[src/rtl/mul4_rr_sched.sv]
// Two-requester round-robin scheduler sharing one combinational 4x4 unsigned
// array multiplier. A granted operand pair is registered, the array is given a
// programmable settle window, and the product is offered on a valid/ready port
// tagged with the id of the requester that owns it.
module mul4_rr_sched #(
  parameter int SETTLE = 1
) (
  input  logic       clk,
  input  logic       rst_n,
  input  logic       req0,
  input  logic [3:0] a0,
  input  logic [3:0] b0,
  output logic       gnt0,
  input  logic       req1,
  input  logic [3:0] a1,
  input  logic [3:0] b1,
  output logic       gnt1,
  output logic       res_valid,
  input  logic       res_ready,
  output logic [7:0] res_p,
  output logic       res_id,
  output logic       busy
);

  typedef enum logic [1:0] {
    IDLE = 2'd0,
    CALC = 2'd1,
    HOLD = 2'd2
  } state_t;

  // Unsigned shift-and-add array: one partial-product row per multiplier bit.
  function automatic logic [7:0] mul4(input logic [3:0] a, input logic [3:0] b);
    logic [7:0] acc;
    acc = 8'h00;
    for (int i = 0; i < 4; i++) begin
      if (b[i]) acc = acc + ({4'h0, a} << i);
    end
    return acc;
  endfunction

  state_t     r_state;
  logic       r_ptr;
  logic [3:0] r_opa;
  logic [3:0] r_opb;
  logic [2:0] r_cnt;
  logic       r_gnt0;
  logic       r_gnt1;
  logic       r_res_valid;
  logic [7:0] r_res_p;
  logic       r_res_id;
  logic       r_busy;

  logic       w_any_req;
  logic       w_pick1;
  logic [7:0] w_prod;

  // Requester 1 wins when it is alone, or when both ask and 0 was served last.
  assign w_any_req = req0 | req1;
  assign w_pick1   = req1 & (~req0 | ~r_ptr);
  assign w_prod    = mul4(r_opa, r_opb);

  // Scheduler FSM: arbitration, operand capture, settle countdown, result hold.
  // The counter is loaded with SETTLE so the product is captured on the edge
  // after the settle window expires, giving a latency of SETTLE+1 edges.
  always_ff @(posedge clk or negedge rst_n) begin
    if (!rst_n) begin
      r_state     <= IDLE;
      r_ptr       <= 1'b1;
      r_opa       <= 4'h0;
      r_opb       <= 4'h0;
      r_cnt       <= 3'd0;
      r_gnt0      <= 1'b0;
      r_gnt1      <= 1'b0;
      r_res_valid <= 1'b0;
      r_res_p     <= 8'h00;
      r_res_id    <= 1'b0;
      r_busy      <= 1'b0;
    end else begin
      r_gnt0 <= 1'b0;
      r_gnt1 <= 1'b0;
      case (r_state)
        IDLE: begin
          if (w_any_req) begin
            r_opa    <= w_pick1 ? a1 : a0;
            r_opb    <= w_pick1 ? b1 : b0;
            r_res_id <= w_pick1;
            r_ptr    <= w_pick1;
            r_gnt0   <= ~w_pick1;
            r_gnt1   <= w_pick1;
            r_cnt    <= 3'(SETTLE);
            r_busy   <= 1'b1;
            r_state  <= CALC;
          end
        end
        CALC: begin
          if (r_cnt == 3'd0) begin
            r_res_p     <= w_prod;
            r_res_valid <= 1'b1;
            r_state     <= HOLD;
          end else begin
            r_cnt <= r_cnt - 3'd1;
          end
        end
        HOLD: begin
          if (r_res_valid && res_ready) begin
            r_res_valid <= 1'b0;
            r_busy      <= 1'b0;
            r_state     <= IDLE;
          end
        end
        default: begin
          r_res_valid <= 1'b0;
          r_busy      <= 1'b0;
          r_state     <= IDLE;
        end
      endcase
    end
  end

  assign gnt0      = r_gnt0;
  assign gnt1      = r_gnt1;
  assign res_valid = r_res_valid;
  assign res_p     = r_res_p;
  assign res_id    = r_res_id;
  assign busy      = r_busy;

endmodule

[config.mk]
export PLATFORM = asap7
export DESIGN_NAME = mul4_rr_sched
export DESIGN_NICKNAME = d
export VERILOG_FILES = /design/src/rtl/mul4_rr_sched.sv
export SDC_FILE = /design/constraint.sdc
export NUM_CORES = 1
export LEC_CHECK = 0
export BUFFER_PORTS_ARGS = -buffer_cell BUFx3_ASAP7_75t_R
export CELL_PAD_IN_SITES_DETAIL_PLACEMENT = 0
export CELL_PAD_IN_SITES_GLOBAL_PLACEMENT = 1
export CORE_MARGIN = 1.2
export CORE_UTILIZATION = 48
export CORNER = TC
export CTS_CLUSTER_SIZE = 30
export DETAILED_ROUTE_END_ITERATION = 10
export PLACE_DENSITY_LB_ADDON = 0.1
export SLEW_MARGIN = 20
export SYNTH_ARGS = -nofsm -noshare
export SYNTH_HDL_FRONTEND = slang
export SYNTH_SLANG_ARGS = --single-unit
export TNS_END_PERCENT = 10
[constraint.sdc]
# times in ps, capacitances in fF
create_clock -name clk -period 1440 [get_ports clk]
set_clock_uncertainty 10 [all_clocks]
set_input_delay 216 -clock clk [delete_from_list [all_inputs] [get_ports clk]]
set_output_delay 216 -clock clk [all_outputs]
set_load 0.5 [all_outputs]
# Word level (Yosys, flattened, before mapping)
# Index checks and enable logic that the tools add are counted.
# Widths: inputs -> output; s select.
# totals
n_memories	0
regBits	27
rom_bits	0
latch_bits	0
ramBits	0
out_inout_bits	13
inputBits	21
# classes
shift	0
n_addsub	4
n_reduce_logical	10
magnitude_cmp	0
mul	0
bitwise	8
eq_ne	6
muxes	22
n_div	0
# ops
op	count
$mux 8	3
$mux 4	3
$reduce_and 3->1	4
$add 8x6->8	1
$add 8x7->8	1
$ne 2x2->1 const B	4
$mux 1	7
$add 4x5->6	1
$mux 2	3
$mux 3	2
$pmux 1 s3	2
$pmux 2 s3	1
$pmux 3 s2	1
$not 1->1	5
$reduce_and 2->1	2
$logic_not 3->1	1
$sub 3x1->3 const B	1
$eq 2x1->1 const B	1
$eq 2x2->1 const B	1
$logic_not 2->1	1
$or 1x1->1	2
$reduce_bool 2->1	1
$and 1x1->1	1
$logic_and 1x1->1	1

# Longest topological paths before layout
# Gate-level depths: netlist of run 1.
# depth
word_depth	7
ltp_mapped	16
ltp_nobuf	15

# Worst setup path after synthesis of run 1
# OpenSTA, ideal clock, no wires.
# synth_path
kind	flip-flop to flip-flop
startpoint	register r_opa[3]
endpoint	register r_res_p[6] (netlist: res_p[6])
required_ps	1410.9
period_less_slack_ps	532.6
slack_ps	907.4
setup_ps	19.1
path_stages_with_launch	15
t_arrival_ps	503.5
path_cell_list	DFFASRHQNx1 INVx1 OR4x1 AO21x1 AO21x1 NAND2x1 FAx1 NAND2x1 OA211x2 FAx1 FAx1 INVx1 OA211x2 OA21x2 OA31x2
# synth_via
elab_chain_len	7
# synth_lines
element	line	rtl
from (decl)	43	logic [3:0] r_opa;
from (signal assigned)	84	r_opa <= w_pick1 ? a1 : a0;
$mux 4	36	if (b[i]) acc = acc + ({4'h0, a} << i);
$add 4x5->6	36	
$mux 8	36	
$add 8x6->8	36	
$mux 8	36	
$add 8x7->8	36	
$mux 8 *	36	
to (signal assigned)	97	r_res_p <= w_prod;
to (decl)	49	logic [7:0] r_res_p;
# Mark *: on every way between the ends. The rest lies on a longest branch, timed or not.
# A chain may end at the register's enable or synchronous reset.

# Final worst setup path of run 1
# Ends and elaborated chain as after synthesis.

==> impl_metrics.csv, run 1 <==
group,metric,value,unit
detailed_routing,ant_nets,0,
critical_path,crit_slowest_cell,"DFFASRHQNx1",
clock_network,cts_buffers,3,
synth,async_flop_share,1.00,
layout,final_area,32.7,um^2
power_and_ir_drop,p_comb_frac,0.648,
critical_path,critical_path_arrival,653,ps
placement,dpl.hpwl,379,um
power_and_ir_drop,clkPwrFrac,0.051,
synth,ys_top_cells_by_area,"DFFASRHQNx1 (36%), INVx1 (5.9%), OA211x2 (5.4%)",
grt,grt_pass1_vias,1812,
floorplanning,start_util,0.510,
floorplanning,die-area,101,um^2
synth,yosysWarnings,1,
synth,yosysTopAreaCellShare,0.364,
timing,hold_ws,44.9,ps
timing,fin_ws,818,ps
timing,tightest_slew,157,ps
clock_network,cts_resized,0,
timing,rsz0062_at_grt,"no",
detailed_routing,routed_wl,488,um
grt,grt_pass1_wl,820,um
detailed_routing,drt_iter0_drc,48,
critical_path,start_kind,"register",
power_and_ir_drop,p_int,0.102,mW
synth,synth.avg_cell_area,0.128,um^2
timing,setup_viol,0,
clock_network,cts.path.max_buffers,2,
power_and_ir_drop,powerDensity,5590,mW/mm^2
power_and_ir_drop,sw_frac_of_total,0.441,
synth,yosysTopAreaCell,"DFFASRHQNx1",
layout,n_fill_cell,310,
synth,netlist_instances,220,
timing,finalHoldViolCount,0,
synth,ys_seq_elements,27,
critical_path,path_cells,"INVx1 -> OR4x1 -> AO21x1 -> AO21x1 -> NAND2x1 -> FAx1 -> NAND2x1 -> OA211x2 -> FAx1 -> FAx1 -> INVx1 -> OR4x1 -> NAND2x1 -> OA31x2",
clock_network,htreeDepth,1,
power_and_ir_drop,power,0.183,mW
layout,areaGrowthSynthToFinish,16.4,%
critical_path,crit_family,"simple AND/OR/NAND/NOR gates",
critical_path,crit_path_end_kind,"register",
timing,fin_setup_tns,0,ps
timing,timing.final.crit_share,0.432,
clock_network,cts_setup_buffers,0,
critical_path,critPathBufInv,2,
clock_network,hold_buffers,0,
flow_run,maxCapViolations,0,
layout,n_antenna_cell,0,
detailed_routing,num_vias,1984,
layout,fin_cells,322,
placement,dp.cells,318,
clock_network,clkSinkCount,27,
timing,finalMaxSlewViolations,0,
clock_network,clockRootBuffer,"BUFx2",
power_and_ir_drop,ir_drop,1.16,mV
floorplanning,dieHeight,10.1,um
synth,synth_cell_type_count,35,
clock_network,cts_tree,"done",
synth,ys_seq_area_frac,0.364,
critical_path,path_class,"register to register",
floorplanning,core_region_area,55.1,um^2
placement,dp_slack,827,ps
placement,gp_congestion,0.548,
critical_path,critical_path_required,1471,ps
run_status,status,"complete, no violations",
hold_path,holdCritPathClass,"register to register",
floorplanning,row_count,27,
layout,fin_nets,293,
layout,drive_gt1_frac,0.343,
timing,clock.fmax,1610,MHz
synth,synthFlopType,"DFFASRHQNx1",
clock_network,cts.clk_slew.worst_paths,46,ps
floorplanning,ios,34,
critical_path,crit_fanout,17,
critical_path,max_stage_delay,120,ps
detailed_routing,wire_per_inst,1.52,um
layout,final_util,0.594,
detailed_routing,drc,0,
synth,mappedNetlistArea,28.1,um^2
clock_network,clk_latency,52,ps
grt,grt_usage,0.0613,
timing,period_needed,622,ps
placement,io_buffer_count,33,
timing,relSlewSlack,0.510,
power_and_ir_drop,p_leak,21.5,nW
power_and_ir_drop,seq_power_share,0.300,
power_and_ir_drop,p_switching,0.0808,mW
detailed_routing,dr.pass1.iters,3,
grt,gr-total-overflow,0,
detailed_routing,via_per_inst,6.16,
grt,grt_max_degree,28,
placement,dpl-instance-area,32.4,um^2
floorplanning,die_width,10.1,um
cell usage in the layout (no fill, tap or decap), types with 4 or more instances in the layout:
cell / n
BUFx3: 33
AND2x2: 5
NAND2x1: 14
OAI21x1: 4
AO21x1: 16
OR3x1: 12
DFFASRHQNx1: 27
TIEHIx1: 27
OR4x1: 4
NOR2x1: 9
OR2x2: 8
AND3x1: 6
OA211x2: 13
OA21x2: 13
INVx1: 38
AOI21x1: 8
power by group through the flow:
stage,clock (mW),combinational (mW),sequential (mW)
5_1_grt,0.0103,0.126,0.0564
2_1_floorplan,0,0.120,0.0428
3_5_place_dp,0,0.119,0.0560
6_report,0.00935,0.119,0.0550
4_1_cts,0.00970,0.119,0.0551
3_3_place_gp,0,0.119,0.0561
worst paths after layout:
check / startpoint / endpoint / slack, ps / depth (start not counted)
max: r_opa[3] / res_p[6] / 818 / 14
min: res_p[7] / res_p[7] / 45 / 1
max reg2reg: r_opa[3] / res_p[6] / 818 / 14
min reg2reg: res_p[7] / res_p[7] / 45 / 1
max in group asynchronous: rst_n / r_ptr / 1220 / 1
min in group asynchronous: rst_n / r_opb[0] / 154 / 1
metal layers:
metal | global-route usage | up-vias | routed length [um]
M1 | - | 802 | -
M2 | 0.147 | 1061 | 190
M3 | 0.113 | 110 | 219
M4 | 0.0264 | 11 | 66
M5 | 0.0135 | 0 | 11
M6 | 0 | 0 | 0
M7 | 0 | - | 0
final cells by class:
cell class,count,area [um^2],share of cell area
clock inverters,1,0.0875,0.00267
multi-input cells,138,14.8,0.452
clock buffers,3,0.219,0.00668
repair buffers,33,2.89,0.0882
flip-flops and latches,27,10.2,0.313
tie cells,27,1.18,0.0361
well taps,54,1.57,0.0481
inverters,39,1.74,0.0530
cell families after synthesis:
group / share of synthesized area
xor gates and xnor gates: 0.0228
and+or+nand+nor: 0.212
AOI/OAI and AO/OA: 0.261
adders and majority gates: 0.0311
DFF: 0.364
other: 0.00156
buffers and inverters: 0.107
registers in the layout, indices dropped and copies added, names as in the netlist:
register,flops
gnt0,1
r_state,2
r_opb,4
res_valid,1
r_ptr,1
res_p,8
busy,1
r_cnt,3
res_id,1
r_opa,4
gnt1,1
synth_stat cells, types with 2 or more instances:
cell type and instances:
AND2x2 5, AND3x1 6, AO21x1 16, AOI21x1 8, BUFx2 10, BUFx3 3
BUFx6f 2, DFFASRHQNx1 27, FAx1 3, INVx1 38, MAJx2 2, NAND2x1 14
NOR2x1 9, OA211x2 13, OA21x2 13, OA22x2 2, OAI21x1 4, OAI22x1 3
OR2x2 8, OR3x1 12, OR4x1 4, OR5x1 3, XNOR2x2 3
Power figures use the tool's default switching activity.
==> run 2, diff against run 1 <==
--- a/config.mk
+++ b/config.mk
@@ -9,7 +9,7 @@
 export CELL_PAD_IN_SITES_DETAIL_PLACEMENT = 0
 export CELL_PAD_IN_SITES_GLOBAL_PLACEMENT = 1
 export CORE_MARGIN = 1.2
-export CORE_UTILIZATION = 48
+export CORE_UTILIZATION = 45
 export CORNER = TC
 export CTS_CLUSTER_SIZE = 30
 export DETAILED_ROUTE_END_ITERATION = 10
==> constraint.sdc (replaced) <==
# times in ps, capacitances in fF
create_clock -name clk -period 600 [get_ports clk]
set_clock_uncertainty 10 [all_clocks]
set_input_delay 90 -clock clk [delete_from_list [all_inputs] [get_ports clk]]
set_output_delay 90 -clock clk [all_outputs]
set_load 0.5 [all_outputs]
==> run 2 against run 1 <==
Against the previous run:
- via count increased by 2.5%
- sequential share of layout area is 0.47 points lower
- largest cell class unchanged
- critical path type unchanged
- die area is 5.1% higher
- flip-flop and latch count did not move
- wire length grew 4.1%
==> impl_metrics.csv, run 2 (synthesis results as in run 1) <==
group,metric,value,unit
detailed_routing,drc,0,
critical_path,regToRegEndpoint,"res_p[6]",
power_and_ir_drop,power,0.446,mW
clock_network,clockRootBuffer,"BUFx2",
critical_path,path_class,"register to register",
critical_path,startpoint,"r_opa[1]",
layout,areaGrowthSynthToFinish,18.2,%
layout,n_fill_cell,340,
critical_path,start_kind,"register",
layout,fin_cells,329,
placement,dp.cells,325,
power_and_ir_drop,powerDensity,13400,mW/mm^2
floorplanning,die_width,10.3,um
detailed_routing,drt_iter0_drc,81,
clock_network,clk_latency,53,ps
critical_path,crit_family,"compound AO/OA/AOI/OAI gates",
critical_path,critPathBufInv,1,
clock_network,clkSinkCount,27,
placement,gp_congestion,0.531,
timing,fin_setup_tns,0,ps
flow_run,maxCapViolations,0,
clock_network,cts.clk_slew.worst_paths,49,ps
critical_path,cp_num_cells,14,
critical_path,crit_slowest_cell,"DFFASRHQNx1",
hold_path,holdCritPathClass,"input pin to async pin",
critical_path,path_cells,"OR2x2 -> OR3x1 -> OA21x2 -> OAI22x1 -> NOR2x1 -> FAx1 -> NAND2x1 -> OA211x2 -> FAx1 -> FAx1 -> INVx1 -> OA211x2 -> OA21x2 -> OA31x2",
grt,grt_usage,0.0605,
run_status,status,"complete, no violations",
placement,io_buffer_count,33,
critical_path,critical_path_arrival,582,ps
timing,period_needed,552,ps
critical_path,rrSetupSlack,48,ps
detailed_routing,routed_wl,508,um
layout,final_area,33.2,um^2
layout,final_cell_mix,"INVx1 (38), BUFx3 (38), DFFASRHQNx1 (27), TIEHIx1 (27), AO21x1 (16)",
critical_path,reg2reg_depth,14,
timing,timing.final.crit_share,0.920,
detailed_routing,dr.pass1.iters,3,
critical_path,r2r-start,"r_opa[1]",
timing,finalHoldViolCount,0,
clock_network,cts.path.max_buffers,2,
critical_path,critical_path_required,630,ps
timing,setup_viol,0,
layout,largest_reg_flops,8,
clock_network,cts_setup_buffers,0,
floorplanning,ios,34,
critical_path,crit_fanout,11,
clock_network,htreeDepth,1,
layout,drive_gt1_frac,0.355,
placement,dpl-instance-area,32.9,um^2
timing,clock.fmax,1810,MHz
power_and_ir_drop,p_leak,22.0,nW
detailed_routing,wire_per_inst,1.54,um
critical_path,cpMostUsedCell,"FAx1",
clock_network,cts_resized,0,
layout,n_antenna_cell,0,
timing,finalMaxSlewViolations,0,
floorplanning,dieHeight,10.3,um
placement,dpl.hpwl,399,um
timing,rsz0062_at_grt,"no",
floorplanning,core_region_area,59.2,um^2
detailed_routing,ant_nets,0,
floorplanning,start_util,0.475,
detailed_routing,num_vias,2033,
clock_network,cts_buffers,3,
floorplanning,row_count,28,
grt,grt_pass1_vias,1871,
timing,relSlewSlack,0.672,
placement,dp_slack,55.1,ps
detailed_routing,via_per_inst,6.18,
critical_path,crit_path_end_kind,"register",
grt,gr-total-overflow,0,
grt,grt_max_degree,28,
clock_network,cts_tree,"done",
timing,fin_ws,48.0,ps
grt,grt_pass1_wl,866,um
power_and_ir_drop,ir_drop,3.37,mV
timing,tightest_slew,105,ps
clock_network,hold_buffers,0,
floorplanning,die-area,106,um^2
layout,fin_nets,298,
critical_path,max_stage_delay,104,ps
-- run 2: cell type report --
type | count | area, um^2 | share of cell area
clock inverters | 1 | 0.0875 | 0.00263
inverters | 39 | 1.74 | 0.0522
repair buffers | 38 | 3.32 | 0.100
well taps | 56 | 1.63 | 0.0492
flip-flops and latches | 27 | 10.2 | 0.308
clock buffers | 3 | 0.219 | 0.00658
tie cells | 27 | 1.18 | 0.0356
multi-input cells | 138 | 14.8 | 0.446
-- run 2: worst max-delay path by stage --
stage / endpoint / slack, ps
finish: res_p[6] / 48
global route: res_p[6] / 25
CTS: res_p[6] / 48
detailed placement: res_p[6] / 55
global placement: res_p[6] / 60
floorplan: res_p[6] / 67
-- run 2: layer usage --
layer  up-vias  routed length [um]  GRT usage
M6           0                   0          0
M5           0                  11     0.0173
M3          96                 236      0.117
M4          13                  49     0.0264
M2        1112                 210      0.134
M1         812                   -          -
M7           -                   0          0
-- run 2: report_power, final --
part           total (mW)  switching [mW]  internal, mW  leakage (nW)
sequential          0.114          0.0292        0.0850          4.70
clock              0.0234          0.0173       0.00609         0.307
combinational       0.308           0.149         0.159          17.0
-- run 2: stage by stage --
step	utilization	hold slack (ps)
floorplan	-	44.8
global placement	0.556	46.6
detailed placement	0.556	48.1
CTS	0.561	24.6
global route	0.561	24.3
finish	0.561	25.0
==> run 3, diff against run 2 <==
--- a/config.mk
+++ b/config.mk
@@ -9,10 +9,11 @@
 export CELL_PAD_IN_SITES_DETAIL_PLACEMENT = 0
 export CELL_PAD_IN_SITES_GLOBAL_PLACEMENT = 1
 export CORE_MARGIN = 1.2
-export CORE_UTILIZATION = 45
+export CORE_UTILIZATION = 48
 export CORNER = TC
 export CTS_CLUSTER_SIZE = 30
 export DETAILED_ROUTE_END_ITERATION = 10
+export GPL_TIMING_DRIVEN = 0
 export PLACE_DENSITY_LB_ADDON = 0.1
 export SLEW_MARGIN = 20
 export SYNTH_ARGS = -nofsm -noshare
==> constraint.sdc (replaced) <==
# times in ps, capacitances in fF
create_clock -name clk -period 665 [get_ports clk]
set_clock_uncertainty 10 [all_clocks]
set_input_delay 99.75 -clock clk [delete_from_list [all_inputs] [get_ports clk]]
set_output_delay 99.75 -clock clk [all_outputs]
set_load 0.5 [all_outputs]
==> run 3 against run 2 <==
Against the previous run:
- cell count rose by 2.4%
- non-clock buffer count grew 10
- final area up 2.7%
- critical path depth is the same
- sequential power is 19% lower
- setup slack improved by 44 ps
- total power decreased by 6.5%
- global-route usage rose by 0.41 points
- critical endpoint unchanged
- largest cell class unchanged
- highest routed layer unchanged
==> impl_metrics.csv, run 3 (synthesis results as in run 1) <==
group,metric,value,unit
run_status,status,"complete, no violations",
clock_network,cts_tree,"done",
detailed_routing,m4_length,51,um
hold_path,holdCritPathClass,"input pin to async pin",
critical_path,critical_path_required,693,ps
critical_path,start_kind,"register",
timing,relSlewSlack,0.713,
detailed_routing,dr.pass1.iters,4,
layout,drive_gt1_frac,0.378,
clock_network,clk_latency,52,ps
detailed_routing,via_per_inst,6.05,
critical_path,path_class,"register to register",
detailed_routing,wl_m3,237,um
power_and_ir_drop,powerDensity,12200,mW/mm^2
clock_network,cts_setup_buffers,0,
timing,rsz0062_at_grt,"no",
detailed_routing,drc,0,
grt,grt_pass1_wl,857,um
power_and_ir_drop,power,0.417,mW
detailed_routing,routed_wl,511,um
floorplanning,core_region_area,55.1,um^2
layout,areaGrowthSynthToFinish,21.4,%
floorplanning,die_width,10.1,um
clock_network,cts.clk_slew.worst_paths,47,ps
timing,fin_setup_tns,0,ps
clock_network,cts_buffers,3,
detailed_routing,wl_m2,208,um
layout,largest_reg_flops,8,
detailed_routing,wire_per_inst,1.52,um
layout,final_common_cell,"INVx1",
critical_path,critical_path_arrival,601,ps
layout,fin_nets,308,
detailed_routing,num_vias,2040,
clock_network,htreeDepth,1,
floorplanning,die-area,101,um^2
placement,gp_congestion,0.557,
clock_network,clkSinkCount,27,
timing,finalHoldViolCount,0,
floorplanning,ios,34,
flow_run,maxCapViolations,0,
timing,fin_ws,91.9,ps
layout,n_antenna_cell,0,
floorplanning,start_util,0.510,
placement,io_buffer_count,33,
clock_network,hold_buffers,0,
timing,setup_viol,0,
timing,timing.final.crit_share,0.862,
clock_network,clockRootBuffer,"BUFx2",
placement,dp_slack,97.4,ps
critical_path,reg2reg_depth,14,
timing,finalMaxSlewViolations,0,
grt,grt_max_degree,28,
placement,dpl.hpwl,410,um
power_and_ir_drop,ir_drop,2.97,mV
detailed_routing,drt_iter0_drc,48,
detailed_routing,ant_nets,0,
grt,grt_usage,0.0646,
clock_network,cts.path.max_buffers,2,
clock_network,cts_resized,0,
grt,grt_pass1_vias,1951,
floorplanning,dieHeight,10.1,um
timing,clock.fmax,1740,MHz
critical_path,crit_fanout,8,
critical_path,crit_path_end_kind,"register",
floorplanning,row_count,27,
power_and_ir_drop,p_leak,23.2,nW
timing,tightest_slew,92.0,ps
grt,gr-total-overflow,0,
layout,final_cell_mix,"INVx1 (38), BUFx3 (36), DFFASRHQNx1 (27), TIEHIx1 (27), AO21x1 (16)",
timing,period_needed,573,ps
layout,final_util,0.619,
==> run 3: worst paths after layout <==
check / from / slack, ps / end
max in group asynchronous: rst_n / 564 / r_ptr
min: rst_n / 34 / r_opa[0]
min in group clk: res_p[5] / 45 / res_p[5]
max reg2reg: r_opa[3] / 92 / res_p[6]
min reg2reg: res_p[5] / 45 / res_p[5]
max: r_opa[3] / 92 / res_p[6]
==> run 3: metal layers <==
layer | vias up | share of wire | GRT usage
M3 | 82 | 0.46 | 0.126
M6 | 0 | 0 | 0
M4 | 11 | 0.10 | 0.0248
M1 | 832 | - | -
M5 | 0 | 0.027 | 0.0156
M7 | - | 0 | 0
M2 | 1115 | 0.41 | 0.148
==> run 3: cell type report <==
cell class              count  area, um^2
multi-input cells         138        14.8
inverters                  39        1.74
repair buffers             33        2.89
well taps                  54        1.57
plain buffers              15        1.28
clock buffers               4       0.423
flip-flops and latches     27        10.2
tie cells                  27        1.18
fillers                   331        21.0
==> run 3: critical path, cell delays in order (launching register included) <==
cell         delay [ps]
DFFASRHQNx1          89
INVx1                41
OR4x1                44
AO21x1               21
AO21x1               26
NAND2x1              25
FAx1                 59
NAND2x1              17
OA211x2              42
FAx1                 49
FAx1                 39
INVx1                18
OA211x2              29
OA21x2               22
OA31x2               25
==> run 3: power breakdown <==
| part | switching [mW] | leakage, nW | total, mW | internal, mW |
|---|---|---|---|---|
| registers | 0.0159 | 4.70 | 0.0926 | 0.0767 |
| clock network | 0.0149 | 0.512 | 0.0259 | 0.0110 |
| logic | 0.148 | 18.0 | 0.299 | 0.151 |
==> run 3: per-stage QoR <==
stage / cells / hold slack (ps) / area [um^2]
2_1_floorplan: 246 / 44.8 / 29.2
3_3_place_gp: 333 / 46.5 / 33.7
3_5_place_dp: 333 / 47.4 / 33.7
4_1_cts: 337 / 38.6 / 34.1
5_1_grt: 337 / 35.5 / 34.1
6_report: 337 / 33.7 / 34.1
